## config.mk

```make
export PLATFORM = ihp-sg13g2
export DESIGN_NAME = operand_queue_array
export DESIGN_NICKNAME = d
export VERILOG_FILES = /design/src/rtl/ara_pkg.sv /design/src/rtl/operand_queue_slice.sv /design/src/rtl/opq_fifo.sv /design/src/rtl/operand_queue_array.sv
export SDC_FILE = /design/constraint.sdc
export NUM_CORES = 2
export LEC_CHECK = 0
export ABC_AREA = 1
export BUFFER_PORTS_ARGS = -buffer_cell sg13g2_buf_2
export CELL_PAD_IN_SITES_DETAIL_PLACEMENT = 1
export CELL_PAD_IN_SITES_GLOBAL_PLACEMENT = 1
export CORE_MARGIN = 30
export CORE_UTILIZATION = 51
export DETAILED_ROUTE_END_ITERATION = 8
export PLACE_DENSITY_LB_ADDON = 0.25
export SLEW_MARGIN = 20
export SYNTH_ARGS = -nofsm -noshare
export SYNTH_HDL_FRONTEND = slang
export SYNTH_SLANG_ARGS = --single-unit
```

## constraint.sdc

```tcl
create_clock -name clk_i -period 6.5 [get_ports clk_i]
set_input_delay 0.65 -clock clk_i [delete_from_list [all_inputs] [get_ports clk_i]]
set_output_delay 0.65 -clock clk_i [all_outputs]
set_load 0.01 [all_outputs]
```

## src/rtl/ara_pkg.sv

```systemverilog
// Shared operand-queue types and sizing limits.
// Latency: n/a (types and constants only).
// Backpressure: n/a.
package ara_pkg;

    // Upper bounds for the per-queue data and command storage.
    localparam int unsigned MaxOpqDepth    = 16;
    localparam int unsigned MaxOpqCmdDepth = 4;

    // Width of the element count carried by a command.
    localparam int unsigned OpqCntWidth = 16;

    // One command: how many operand words it delivers to the consumer.
    typedef struct packed {
        logic [OpqCntWidth-1:0] count;
    } opq_cmd_t;

endpackage

```

## src/rtl/operand_queue_slice.sv

```systemverilog
// One operand queue: credit-tracked VRF words released to the consumer under command counts.
// Latency: a returned word reaches operand_o one cycle after it arrives, never combinationally.
// Backpressure: credits bound VRF reads; consumer valid/ready; cmd_ready low when command FIFO full.
module operand_queue_slice
    import ara_pkg::*;
#(
    parameter int unsigned DataWidth = 64,
    parameter int unsigned Depth     = 4,
    parameter int unsigned CmdDepth  = 2,
    parameter int unsigned CntWidth  = 16
) (
    input  logic                 clk_i,
    input  logic                 rst_ni,
    input  logic [DataWidth-1:0] operand_i,
    input  logic                 operand_valid_i,
    input  logic                 operand_issued_i,
    output logic                 operand_queue_ready_o,
    input  logic [CntWidth-1:0]  cmd_i,
    input  logic                 cmd_valid_i,
    output logic                 cmd_ready_o,
    input  logic                 flush_i,
    output logic [DataWidth-1:0] operand_o,
    output logic                 operand_valid_o,
    input  logic                 operand_ready_i,
    output logic                 cmd_done_o,
    output logic [31:0]          stall_cnt_o
);

    // Credit counters are sized for the largest legal depth.
    localparam int unsigned OccW  = $clog2(MaxOpqDepth + 1);
    localparam int unsigned SumW  = OccW + 2;
    localparam int unsigned DCntW = $clog2(Depth + 1);
    localparam int unsigned CCntW = $clog2(CmdDepth + 1);
    localparam int unsigned CmdW  = $bits(opq_cmd_t);

    logic [OccW-1:0]     outstanding_q;
    logic [OccW-1:0]     outstanding_d;
    logic [OccW-1:0]     discard_q;
    logic [OccW-1:0]     discard_d;
    logic [CntWidth-1:0] consumed_q;
    logic [CntWidth-1:0] consumed_d;

    logic [DCntW-1:0]    data_count;
    logic [CCntW-1:0]    cmd_count;
    logic                data_empty;
    logic                data_push;
    logic                cmd_push;
    logic                cmd_head_vld;
    opq_cmd_t            cmd_in;
    opq_cmd_t            cmd_head;
    logic [CntWidth-1:0] remaining;
    logic [SumW-1:0]     credit_use;
    logic                handshake;
    logic                last_word;
    logic                zero_retire;
    logic                cmd_retire;

    // Words arriving while discard is pending, or during a flush, are dropped.
    assign data_push = operand_valid_i && (discard_q == '0) && !flush_i;

    opq_fifo #(
        .Width (DataWidth),
        .Depth (Depth)
    ) i_data_fifo (
        .clk_i    (clk_i),
        .rst_ni   (rst_ni),
        .flush_i  (flush_i),
        .push_i   (data_push),
        .push_dat (operand_i),
        .pop_i    (handshake),
        .head_dat (operand_o),
        .count_o  (data_count)
    );

    // A command accepted in the flush cycle survives the flush.
    assign cmd_in.count = cmd_i;
    assign cmd_ready_o  = (cmd_count != CCntW'(CmdDepth));
    assign cmd_push     = cmd_valid_i && cmd_ready_o;

    opq_fifo #(
        .Width (CmdW),
        .Depth (CmdDepth)
    ) i_cmd_fifo (
        .clk_i    (clk_i),
        .rst_ni   (rst_ni),
        .flush_i  (flush_i),
        .push_i   (cmd_push),
        .push_dat (cmd_in),
        .pop_i    (cmd_retire),
        .head_dat (cmd_head),
        .count_o  (cmd_count)
    );

    assign data_empty   = (data_count == '0);
    assign cmd_head_vld = (cmd_count != '0);
    assign remaining    = cmd_head.count - consumed_q;

    // Flush masks the consumer side so it can never complete a command.
    assign operand_valid_o = !data_empty && cmd_head_vld && (remaining != '0) && !flush_i;
    assign handshake       = operand_valid_o && operand_ready_i;
    assign last_word       = handshake && (remaining == CntWidth'(1));
    assign zero_retire     = cmd_head_vld && (cmd_head.count == '0) && !flush_i;
    assign cmd_retire      = last_word || zero_retire;
    assign cmd_done_o      = cmd_retire;

    // Credit check uses only registered occupancy, in-flight and discard counts.
    assign credit_use = SumW'(data_count) + SumW'(outstanding_q) + SumW'(discard_q);
    assign operand_queue_ready_o = (credit_use < SumW'(Depth));

    // In-flight and discard accounting; flush turns all in-flight reads into discards.
    always_comb begin
        outstanding_d = outstanding_q;
        discard_d     = discard_q;
        if (flush_i) begin
            outstanding_d = '0;
            discard_d     = OccW'(SumW'(discard_q) + SumW'(outstanding_q)
                                  + SumW'(operand_issued_i) - SumW'(operand_valid_i));
        end else if (operand_valid_i && (discard_q != '0)) begin
            discard_d     = discard_q - OccW'(1);
            outstanding_d = outstanding_q + OccW'(operand_issued_i);
        end else begin
            outstanding_d = outstanding_q + OccW'(operand_issued_i) - OccW'(operand_valid_i);
        end
    end

    // Words consumed from the head command; restarts when it retires or on flush.
    always_comb begin
        consumed_d = consumed_q;
        if (flush_i || cmd_retire) begin
            consumed_d = '0;
        end else if (handshake) begin
            consumed_d = consumed_q + CntWidth'(1);
        end
    end

    // Register the credit and command-progress state.
    always_ff @(posedge clk_i or negedge rst_ni) begin
        if (!rst_ni) begin
            outstanding_q <= '0;
            discard_q     <= '0;
            consumed_q    <= '0;
        end else begin
            outstanding_q <= outstanding_d;
            discard_q     <= discard_d;
            consumed_q    <= consumed_d;
        end
    end

`ifdef OPQ_STALL_CNT_EN
    logic [31:0] stall_cnt_q;

    // Saturating count of cycles the consumer holds off a valid word.
    always_ff @(posedge clk_i or negedge rst_ni) begin
        if (!rst_ni) begin
            stall_cnt_q <= '0;
        end else if (operand_valid_o && !operand_ready_i && (stall_cnt_q != '1)) begin
            stall_cnt_q <= stall_cnt_q + 32'd1;
        end
    end

    assign stall_cnt_o = stall_cnt_q;
`else
    assign stall_cnt_o = '0;
`endif

    // A VRF word with no read in flight and nothing to discard is a requester bug.
    a_no_unsolicited_word : assert property (
        @(posedge clk_i) disable iff (!rst_ni)
        operand_valid_i |-> ((outstanding_q != '0) || (discard_q != '0))
    );

endmodule

```

## src/rtl/opq_fifo.sv

```systemverilog
// Generic synchronous FIFO with flush; wraps modulo Depth (any Depth >= 1).
// Latency: a pushed entry is visible at the head one cycle later (no bypass).
// Backpressure: push on full only succeeds alongside a pop; pop on empty is ignored.
module opq_fifo #(
    parameter int unsigned Width = 8,
    parameter int unsigned Depth = 4,
    parameter int unsigned CntW  = $clog2(Depth + 1)
) (
    input  logic             clk_i,
    input  logic             rst_ni,
    input  logic             flush_i,
    input  logic             push_i,
    input  logic [Width-1:0] push_dat,
    input  logic             pop_i,
    output logic [Width-1:0] head_dat,
    output logic [CntW-1:0]  count_o
);

    localparam int unsigned PtrW = (Depth > 1) ? $clog2(Depth) : 1;

    logic [Width-1:0] mem_q [Depth];
    logic [PtrW-1:0]  wr_ptr_q;
    logic [PtrW-1:0]  rd_ptr_q;
    logic [PtrW-1:0]  wr_idx;
    logic [CntW-1:0]  count_q;
    logic             full;
    logic             empty;
    logic             do_push;
    logic             do_pop;

    // Pointer advance with explicit wrap so non-power-of-two depths work.
    function automatic logic [PtrW-1:0] ptr_inc(input logic [PtrW-1:0] p);
        return (p == PtrW'(Depth - 1)) ? '0 : p + PtrW'(1);
    endfunction

    assign full    = (count_q == CntW'(Depth));
    assign empty   = (count_q == '0);
    // A flush discards the head, so a pop in that cycle is meaningless.
    assign do_pop  = pop_i && !empty && !flush_i;
    // Flush frees the whole array, so a push in the flush cycle always fits.
    assign do_push = push_i && (!full || do_pop || flush_i);
    assign wr_idx  = flush_i ? '0 : wr_ptr_q;

    assign count_o  = count_q;
    assign head_dat = empty ? '0 : mem_q[rd_ptr_q];

    // Storage array; contents need no reset because count gates the head.
    always_ff @(posedge clk_i) begin
        if (do_push) begin
            mem_q[wr_idx] <= push_dat;
        end
    end

    // Pointer and occupancy bookkeeping; flush restarts from slot 0.
    always_ff @(posedge clk_i or negedge rst_ni) begin
        if (!rst_ni) begin
            wr_ptr_q <= '0;
            rd_ptr_q <= '0;
            count_q  <= '0;
        end else if (flush_i) begin
            rd_ptr_q <= '0;
            wr_ptr_q <= do_push ? ptr_inc('0) : '0;
            count_q  <= do_push ? CntW'(1) : '0;
        end else begin
            if (do_push) begin
                wr_ptr_q <= ptr_inc(wr_ptr_q);
            end
            if (do_pop) begin
                rd_ptr_q <= ptr_inc(rd_ptr_q);
            end
            count_q <= count_q + CntW'(do_push) - CntW'(do_pop);
        end
    end

endmodule

```

## src/rtl/operand_queue_array.sv

```systemverilog
// Array of NrQueues independent operand queues; optional stall counters via OPQ_STALL_CNT_EN.
// Latency: one cycle from VRF word to operand_o per queue.
// Backpressure: per-queue credits to the requester, valid/ready to the consumer, cmd_ready per queue.
module operand_queue_array #(
    parameter int unsigned NrQueues  = 9,
    parameter int unsigned DataWidth = 64,
    parameter int unsigned Depth     = 4,
    parameter int unsigned CmdDepth  = 2,
    parameter int unsigned CntWidth  = 16
) (
    input  logic                                clk_i,
    input  logic                                rst_ni,
    input  logic [NrQueues-1:0][DataWidth-1:0]  operand_i,
    input  logic [NrQueues-1:0]                 operand_valid_i,
    input  logic [NrQueues-1:0]                 operand_issued_i,
    output logic [NrQueues-1:0]                 operand_queue_ready_o,
    input  logic [NrQueues-1:0][CntWidth-1:0]   cmd_i,
    input  logic [NrQueues-1:0]                 cmd_valid_i,
    output logic [NrQueues-1:0]                 cmd_ready_o,
    input  logic [NrQueues-1:0]                 flush_i,
    output logic [NrQueues-1:0][DataWidth-1:0]  operand_o,
    output logic [NrQueues-1:0]                 operand_valid_o,
    input  logic [NrQueues-1:0]                 operand_ready_i,
    output logic [NrQueues-1:0]                 cmd_done_o,
    output logic [NrQueues-1:0][31:0]           stall_cnt_o
);

    for (genvar q = 0; q < NrQueues; q++) begin : gen_queue
        operand_queue_slice #(
            .DataWidth (DataWidth),
            .Depth     (Depth),
            .CmdDepth  (CmdDepth),
            .CntWidth  (CntWidth)
        ) i_slice (
            .clk_i                 (clk_i),
            .rst_ni                (rst_ni),
            .operand_i             (operand_i[q]),
            .operand_valid_i       (operand_valid_i[q]),
            .operand_issued_i      (operand_issued_i[q]),
            .operand_queue_ready_o (operand_queue_ready_o[q]),
            .cmd_i                 (cmd_i[q]),
            .cmd_valid_i           (cmd_valid_i[q]),
            .cmd_ready_o           (cmd_ready_o[q]),
            .flush_i               (flush_i[q]),
            .operand_o             (operand_o[q]),
            .operand_valid_o       (operand_valid_o[q]),
            .operand_ready_i       (operand_ready_i[q]),
            .cmd_done_o            (cmd_done_o[q]),
            .stall_cnt_o           (stall_cnt_o[q])
        );
    end

endmodule

```

# Yosys cells after proc, flatten, opt, wreduce, memory -nomap -nowiden
# Memory sizes are Yosys's and may differ from the RTL's.
# Index checks and enable logic that the tools add are counted.
[op_classes] mux=279 n_reduce_logical=369 eq_ne=54 order_cmp=9 n_addsub=162
[ops] op="2-to-1 mux 64 bit" count=9
[ops] op="2-to-1 mux 16 bit" count=27
[ops] op="2-to-1 mux 5 bit" count=36
[ops] op="logical AND 1 bit" count=153
[ops] op="adder 16 x 1 -> 16 bit, second input constant" count=9
[ops] op="equality test 16 x 1 -> 1 bit, second input constant" count=9
[ops] op="logical NOT 16 bit" count=9
[ops] op="2-to-1 mux 2 bit" count=72
[ops] op="nonzero test 16 bit" count=9
[ops] op="subtractor 16 bit" count=9
[ops] op="2-to-1 mux 1 bit" count=126
[ops] op="nonzero test 2 bit" count=63
[ops] op="adder 5 x 1 -> 5 bit" count=18
[ops] op="subtractor 5 x 1 -> 5 bit" count=18
[ops] op="adder 7 x 5 -> 7 bit" count=9
[ops] op="< comparator 7 x 3 -> 1 bit, second input constant" count=9
[ops] op="adder 3 x 5 -> 6 bit" count=9
[ops] op="equality test 2 bit, second input constant" count=27
[ops] op="logical OR 1 bit" count=54
[ops] op="adder 5 bit" count=9
[ops] op="logical NOT 1 bit" count=45
[ops] op="logical NOT 5 bit" count=9
[ops] op="nonzero test 5 bit" count=9
[ops] op="subtractor 5 x 1 -> 5 bit, second input constant" count=9
[ops] op="other kinds (11)" count=117
[totals] reg_bits=333 n_memories=18 word_cells=972 out_inout_bits=900 ramBits=2592 in_bits=767
[memory_table] name="gen_queue[0].i_slice.i_data_fifo.mem_q" depth=4 width=64 rd=1 rd_clocked_by_memory_dff=0 wr=1 line_no="opq_fifo.sv:21" text="logic [Width-1:0] mem_q [Depth];"
[memory_table] name="gen_queue[1].i_slice.i_data_fifo.mem_q" depth=4 width=64 rd=1 rd_clocked_by_memory_dff=0 wr=1 line_no="opq_fifo.sv:21"
[memory_table] name="gen_queue[2].i_slice.i_data_fifo.mem_q" depth=4 width=64 rd=1 rd_clocked_by_memory_dff=0 wr=1 line_no="opq_fifo.sv:21"
[memory_table] name="gen_queue[3].i_slice.i_data_fifo.mem_q" depth=4 width=64 rd=1 rd_clocked_by_memory_dff=0 wr=1 line_no="opq_fifo.sv:21"
[memory_table] name="gen_queue[4].i_slice.i_data_fifo.mem_q" depth=4 width=64 rd=1 rd_clocked_by_memory_dff=0 wr=1 line_no="opq_fifo.sv:21"
[memory_table] name="gen_queue[5].i_slice.i_data_fifo.mem_q" depth=4 width=64 rd=1 rd_clocked_by_memory_dff=0 wr=1 line_no="opq_fifo.sv:21"
[memory_table] name="+12 memories"

# Longest topological paths before layout
[logic_depth] word_depth=17 depth_mapped=38 depth_no_buf=35

# Hierarchy
# Synthesis repeated with hierarchy kept, for this count alone.
[hier_totals] hier_cells=18757 hier_area_um2=280217.6
[by_module_without_submodules] module="opq_fifo (gen_queue[5].i_slice.i_data_fifo ...)" instances=3 cells_each=1452 area_each_um2=23454.7 seq_area_each_um2=12884.1
[by_module_without_submodules] module="opq_fifo (gen_queue[0].i_slice.i_data_fifo ...)" instances=3 cells_each=1451 area_each_um2=22948.5 seq_area_each_um2=12884.1
[by_module_without_submodules] module="operand_queue_slice (gen_queue[1].i_slice ...)" instances=8 cells_each=424 area_each_um2=4747.9 seq_area_each_um2=1273.7
[by_module_without_submodules] module="opq_fifo (gen_queue[0].i_slice.i_cmd_fifo ...)" instances=9 cells_each=211 area_each_um2=3255.0 seq_area_each_um2=1763.6
[by_module_without_submodules] module="opq_fifo (gen_queue[1].i_slice.i_data_fifo)" instances=1 cells_each=1452 area_each_um2=23418.5 seq_area_each_um2=12884.1
[by_module_without_submodules] module="opq_fifo (gen_queue[4].i_slice.i_data_fifo)" instances=1 cells_each=1451 area_each_um2=22952.2 seq_area_each_um2=12884.1
[by_module_without_submodules] module="opq_fifo (gen_queue[8].i_slice.i_data_fifo)" instances=1 cells_each=1453 area_each_um2=22814.3 seq_area_each_um2=12884.1
[by_module_without_submodules] module="operand_queue_slice (gen_queue[0].i_slice)" instances=1 cells_each=401 area_each_um2=4544.6 seq_area_each_um2=1273.7

# Worst setup path after synthesis
# OpenSTA, ideal clock, no wires.
[synth_timing] path_type="reg-to-output" start="register gen_queue[7].i_slice.i_cmd_fifo.count_q[0]" end="output cmd_done_o[7]" required_ns=5.850 setup_slack_ns=3.728 path_buffers=5 stages_incl_launch_ff=30 arrival_time_ns=2.122 path_cell_list="dfrbpq_1 -> nor2_2 -> buf_8 -> nor2_2 -> nand3b_1 -> buf_2 -> nand2_2 -> nand3_1 -> nand2b_2 -> nand3_1 -> nand2_2 -> nand3_1 -> buf_2 -> nand2_2 -> nand2_2 -> nand2_2 -> nand3_1 -> nand2_2 -> nand3_1 -> nand2_2 -> nand3_1 -> nand2_2 -> nand2_2 -> nand2_1 -> nand2_2 -> nand3_1 -> nand3_1 -> buf_8 -> o21ai_1 -> buf_1"
[synth_via] elab_chain_cells=9 word_cells_on_any_way=15 cone_classes="1 x add/sub; 1 x eq/ne; 1 x mux; 12 x reduce/logical"
[synth_rtl] element="start: declaration" line_no="opq_fifo.sv:25" text="logic [CntW-1:0] count_q;"
[synth_rtl] element="start signal: assignment" line_no="opq_fifo.sv:63" text="count_q <= do_push ? CntW'(1) : '0;"
[synth_rtl] element="start signal: assignment" line_no="opq_fifo.sv:71" text="count_q <= count_q + CntW'(do_push) - CntW'(do_pop);"
[synth_rtl] element="logical NOT 2 bit" line_no="opq_fifo.sv:37" text="assign empty = (count_q == '0);"
[synth_rtl] element="2-to-1 mux 16 bit" line_no="opq_fifo.sv:45" text="assign head_dat = empty ? '0 : mem_q[rd_ptr_q];"
[synth_rtl] element="subtractor 16 bit" line_no="operand_queue_slice.sv:96" text="assign remaining = cmd_head.count - consumed_q;"
[synth_rtl] element="nonzero test 16 bit" line_no="operand_queue_slice.sv:99" text="assign operand_valid_o = !data_empty && cmd_head_vld && (remaining != '0) && !flush_i;"
[synth_rtl] element="logical AND 1 bit (2 in a row)" line_no="operand_queue_slice.sv:99"
[synth_rtl] element="logical AND 1 bit" line_no="operand_queue_slice.sv:100" text="assign handshake = operand_valid_o && operand_ready_i;"
[synth_rtl] element="logical AND 1 bit" line_no="operand_queue_slice.sv:101" text="assign last_word = handshake && (remaining == CntWidth'(1));"
[synth_rtl] element="logical OR 1 bit (*)" line_no="operand_queue_slice.sv:103" text="assign cmd_retire = last_word || zero_retire;"
[synth_rtl] element="end: declaration" line_no="operand_queue_array.sv:24" text="output logic [NrQueues-1:0] cmd_done_o,"
# Mark *: on every way between the ends. The rest lies on a longest branch, timed or not.

# Worst setup path after layout
[layout_timing] start="register gen_queue[7].i_slice.i_cmd_fifo.rd_ptr_q" end="memory gen_queue[7].i_slice.i_data_fifo.mem_q[0][19] in the netlist's numbering"
[layout_via] elab_chain_cells=14
[layout_rtl] element="start: declaration" line_no="opq_fifo.sv:23" text="logic [PtrW-1:0] rd_ptr_q;"
[layout_rtl] element="start signal: assignment" line_no="opq_fifo.sv:69" text="rd_ptr_q <= ptr_inc(rd_ptr_q);"
[layout_rtl] element="memory read (2 x 16 bit)"
[layout_rtl] element="2-to-1 mux 16 bit" line_no="opq_fifo.sv:45"
[layout_rtl] element="subtractor 16 bit" line_no="operand_queue_slice.sv:96"
[layout_rtl] element="nonzero test 16 bit" line_no="operand_queue_slice.sv:99"
[layout_rtl] element="logical AND 1 bit (2 in a row)" line_no="operand_queue_slice.sv:99"
[layout_rtl] element="logical AND 1 bit" line_no="operand_queue_slice.sv:100"
[layout_rtl] element="logical AND 1 bit (2 in a row)" line_no="opq_fifo.sv:39" text="assign do_pop = pop_i && !empty && !flush_i;"
[layout_rtl] element="logical OR 1 bit (2 in a row)" line_no="opq_fifo.sv:41" text="assign do_push = push_i && (!full || do_pop || flush_i);"
[layout_rtl] element="logical AND 1 bit" line_no="opq_fifo.sv:41"
[layout_rtl] element="2-to-1 mux 1 bit" line_no="opq_fifo.sv:49" text="if (do_push) begin"
[layout_rtl] element="2-to-1 mux 1 bit (not written as such)" line_no="opq_fifo.sv:50" text="mem_q[wr_idx] <= push_dat;"
[layout_rtl] element="end: declaration" line_no="opq_fifo.sv:21"
# Every way passes these cells.

==> qor.yml <==
status:
  status: "complete, but fails checks"
  violations: "max-fanout violations"
logic_synthesis:
  yosysWarningCount: 1
  synth.avg_cell_area_um2: 15.3
  syn_area_mm2: 0.285
  ys_seq_area_share_pct: 50.3
  synth.distinct_cells: 43
  postSynthCellCount: 18600
  synthFlopType: "dfrbpq_1"
  synth_seq_cells: 2925
setup_path:
  crit_required_ns: 6.85
  worst_path_most_repeated_cell: "buf_1"
  crit_arrival_ns: 4.84
  critPathLaunchType: "flop"
  cp-end-kind: "flop"
  path_class: "reg2reg"
  cpPeakStageDelay_ns: 0.29
  slowest_stage: "dfrbpq_1"
  critPathMaxFanout: 8
route:
  vias_per_cell: 5.68
  first_pass_iters: 7
  wl_um: 695000
  drc: 0
  wl_per_cell_um: 30.0
  ant_nets: 0
  metal3RoutedLength_um: 293000
  wl_metal2_um: 377000
  wl_metal4_um: 24300
  vias: 132000
  drtIter0Drc: 7320
cts:
  clockBufferDepth: 4
  cts_hold_buf: 0
  cts_buffers: 435
  worstSkewPairLatency_ns: 0.51
  ctsResizeCount: 0
  numClockSinks: 2925
  cts_root_buffer: "buf_16"
  cts_tree: "done"
  postCtsSetupBuffers: 0
  path_clk_slew_ns: 0.03
  htreeDepth: 6
floorplan:
  fp.dieH_um: 807
  rows: 197
  core_mm2: 0.556
  ioPinCount: 1667
  tap_cells: 0
  initial_utilization_pct: 51.2
  die_area_mm2: 0.652
  die_w_um: 807
final_layout:
  final_cells: 23200
  drive_above_1_share_pct: 10.3
  areaGrowthSynthToFinish_pct: 13.9
  fin_nets: 23900
timing:
  max_slew_margin_pct: 53.6
  rsz0062_at_grt: "false"
  finalSetupTns_ns: 0
  finClkSkew_ns: 0.0197
  hold_viol_final: 0
  hold_slack_ns: 0.284
  max_freq_mhz: 223
  drv_fanout: 4
  setup_violations: 0
  finalCritPeriodShare_pct: 69.1
  final_max_slew_viol_count: 0
  min_period_ns: 4.49
  tightest_slew_ns: 1.16
place:
  numPortBuffers: 1378
  hpwlAfterDp_um: 561000
  placed_cells: 22700
  gp_congestion: 0.577
global_route:
  grt_pass1_wl_um: 1030000
  grt_pass1_vias: 137000
  grt_max_degree: 17
  grt_overflow: 0
  grt_usage_pct: 13.1
  antenna_found_initial: 64
pwr:
  powerDensity_mw_per_mm2: 155
  leakage_nw: 13800
  peakVddDrop_uv: 9560
hold_path:
  holdCritPathClass: "reg2reg"
job:
  cap_viol_max_count: 0
synthesized netlist by cell type, types with 39 or more instances:
cell	n	share of area, %
nor2b_1	126	0.40
buf_16	171	2.7
nor2_2	87	0.33
nor4_1	39	0.15
dfrbpq_1	2925	50
inv_1	1839	3.5
nand2_2	196	0.75
a21o_1	81	0.36
inv_2	153	0.39
xor2_1	66	0.34
buf_8	347	2.9
nor2_1	883	2.2
nand3_1	709	2.3
o21ai_1	3268	10
a21oi_1	1696	5.4
nand4_1	44	0.17
buf_1	1099	2.8
nand2b_1	1025	3.3
buf_4	126	0.64
nand2_1	3005	7.7
xnor2_1	189	0.96
nor3_1	251	0.80
critical path, delay by kind of cell, from the launching register on:
| kind | cells | cell delay (ns) |
|---|---|---|
| compound gates | 3 | 0.32 |
| xor+xnor | 1 | 0.10 |
| buf+inv | 9 | 1.72 |
| flops | 1 | 0.29 |
| simple gates | 23 | 1.93 |
cells in the final DEF (no fill, tap or decap), types with 2 or more instances in the layout:
| cell type | n |
|---|---|
| mux2_2 | 2 |
| inv_2 | 153 |
| mux2_1 | 5 |
| buf_1 | 1594 |
| tiehi | 2592 |
| nor4_1 | 39 |
| antennanp | 10 |
| xor2_1 | 66 |
| a21oi_2 | 28 |
| nand3b_1 | 9 |
| tielo | 288 |
| nand3_1 | 709 |
| nor3_2 | 29 |
| a22oi_1 | 31 |
| dfrbpq_1 | 2925 |
| inv_8 | 8 |
| and3_1 | 21 |
| inv_1 | 1839 |
| inv_4 | 23 |
| or2_1 | 18 |
| nor2b_2 | 5 |
| nand2b_2 | 17 |
| nor4_2 | 4 |
| o21ai_1 | 3268 |
| nand2b_1 | 1025 |
| buf_16 | 453 |
| a221oi_1 | 16 |
| nand4_1 | 44 |
| xnor2_1 | 189 |
| nor2b_1 | 126 |
| nand2_1 | 3005 |
| a21o_1 | 81 |
| inv_16 | 2 |
| a21oi_1 | 1696 |
| nor3_1 | 251 |
| nand2_2 | 196 |
| nor2_1 | 883 |
| nor2_2 | 87 |
| buf_2 | 1380 |
| and2_1 | 31 |
power by group:
part / internal [mW] / switching [mW]
Combinational: 2.56 / 4.03
Sequential: 27.2 / 0.803
Clock: 10.1 / 5.53
sequential cells by signal (all words and copies together), names as in the netlist:
| signal | cells |
|---|---|
| gen_queue.i_slice.i_cmd_fifo.wr_ptr_q | 9 |
| gen_queue.i_slice.i_data_fifo.rd_ptr_q | 18 |
| gen_queue.i_slice.outstanding_q | 45 |
| gen_queue.i_slice.i_data_fifo.count_o | 27 |
| gen_queue.i_slice.i_data_fifo.wr_ptr_q | 18 |
| gen_queue.i_slice.discard_q | 45 |
| gen_queue.i_slice.consumed_q | 144 |
| gen_queue.i_slice.i_data_fifo.mem_q | 2304 |
| gen_queue.i_slice.i_cmd_fifo.count_o | 18 |
| gen_queue.i_slice.i_cmd_fifo.rd_ptr_q | 9 |
| gen_queue.i_slice.i_cmd_fifo.mem_q | 288 |
logic make-up after synthesis:
| family | after synthesis | synth area share (%) |
|---|---|---|
| other | 2 | 0.00510 |
| AO/OA/AOI/OAI | 5121 | 16.5 |
| AND/OR/NAND/NOR | 6500 | 18.6 |
| XOR/XNOR | 255 | 1.30 |
| flip-flops | 2925 | 50.3 |
| buffers and inverters | 3795 | 13.2 |
| multiplexers | 7 | 0.0459 |
final cells by class:
type | count | area [um^2]
fillers | 38400 | 232000
flip-flops and latches | 2925 | 143000
clock buffers | 454 | 20600
diodes | 10 | 54.4
tie cells | 2880 | 20900
repair buffers | 2974 | 24100
multi-input cells | 11900 | 104000
inverters | 2025 | 11600
metrics by stage:
stage / utilization [%] / total power, mW / cell area (um^2) / worst slack, ns
after floorplan: - / 32.7 / 306000 / 3.73
after global placement: 54.6 / 34.3 / 304000 / 2.21
after detailed placement: 54.6 / 34.6 / 304000 / 2.05
after CTS: 58.3 / 50.2 / 324000 / 1.99
after global routing: 58.3 / 51.9 / 324000 / 1.54
final: 58.3 / 50.2 / 324000 / 2.01
final timing paths:
check	from	endpoint	slack, ns	cells after the start
max	gen_queue[7].i_slice.i_cmd_fifo.rd_ptr_q	gen_queue[7].i_slice.i_data_fifo.mem_q[0][19]	2.01	36
min	gen_queue[2].i_slice.i_data_fifo.mem_q[0][5]	gen_queue[2].i_slice.i_data_fifo.mem_q[0][5]	0.28	2
max reg2reg	gen_queue[7].i_slice.i_cmd_fifo.rd_ptr_q	gen_queue[7].i_slice.i_data_fifo.mem_q[0][19]	2.01	36
min reg2reg	gen_queue[2].i_slice.i_data_fifo.mem_q[0][5]	gen_queue[2].i_slice.i_data_fifo.mem_q[0][5]	0.28	2
max in group asynchronous	rst_ni	gen_queue[4].i_slice.consumed_q[9]	4.45	7
min in group asynchronous	rst_ni	gen_queue[6].i_slice.consumed_q[14]	0.47	1
metal layers:
| metal | global-route usage, % | vias to the layer above | share of wire, % |
|---|---|---|---|
| Metal4 | 0.476 | 86 | 3.5 |
| Metal1 | - | 68100 | - |
| Metal2 | 32.9 | 60900 | 54 |
| Metal3 | 20.2 | 2430 | 42 |
| Metal5 | 0 | - | 0.094 |
Power figures use the tool's default switching activity.
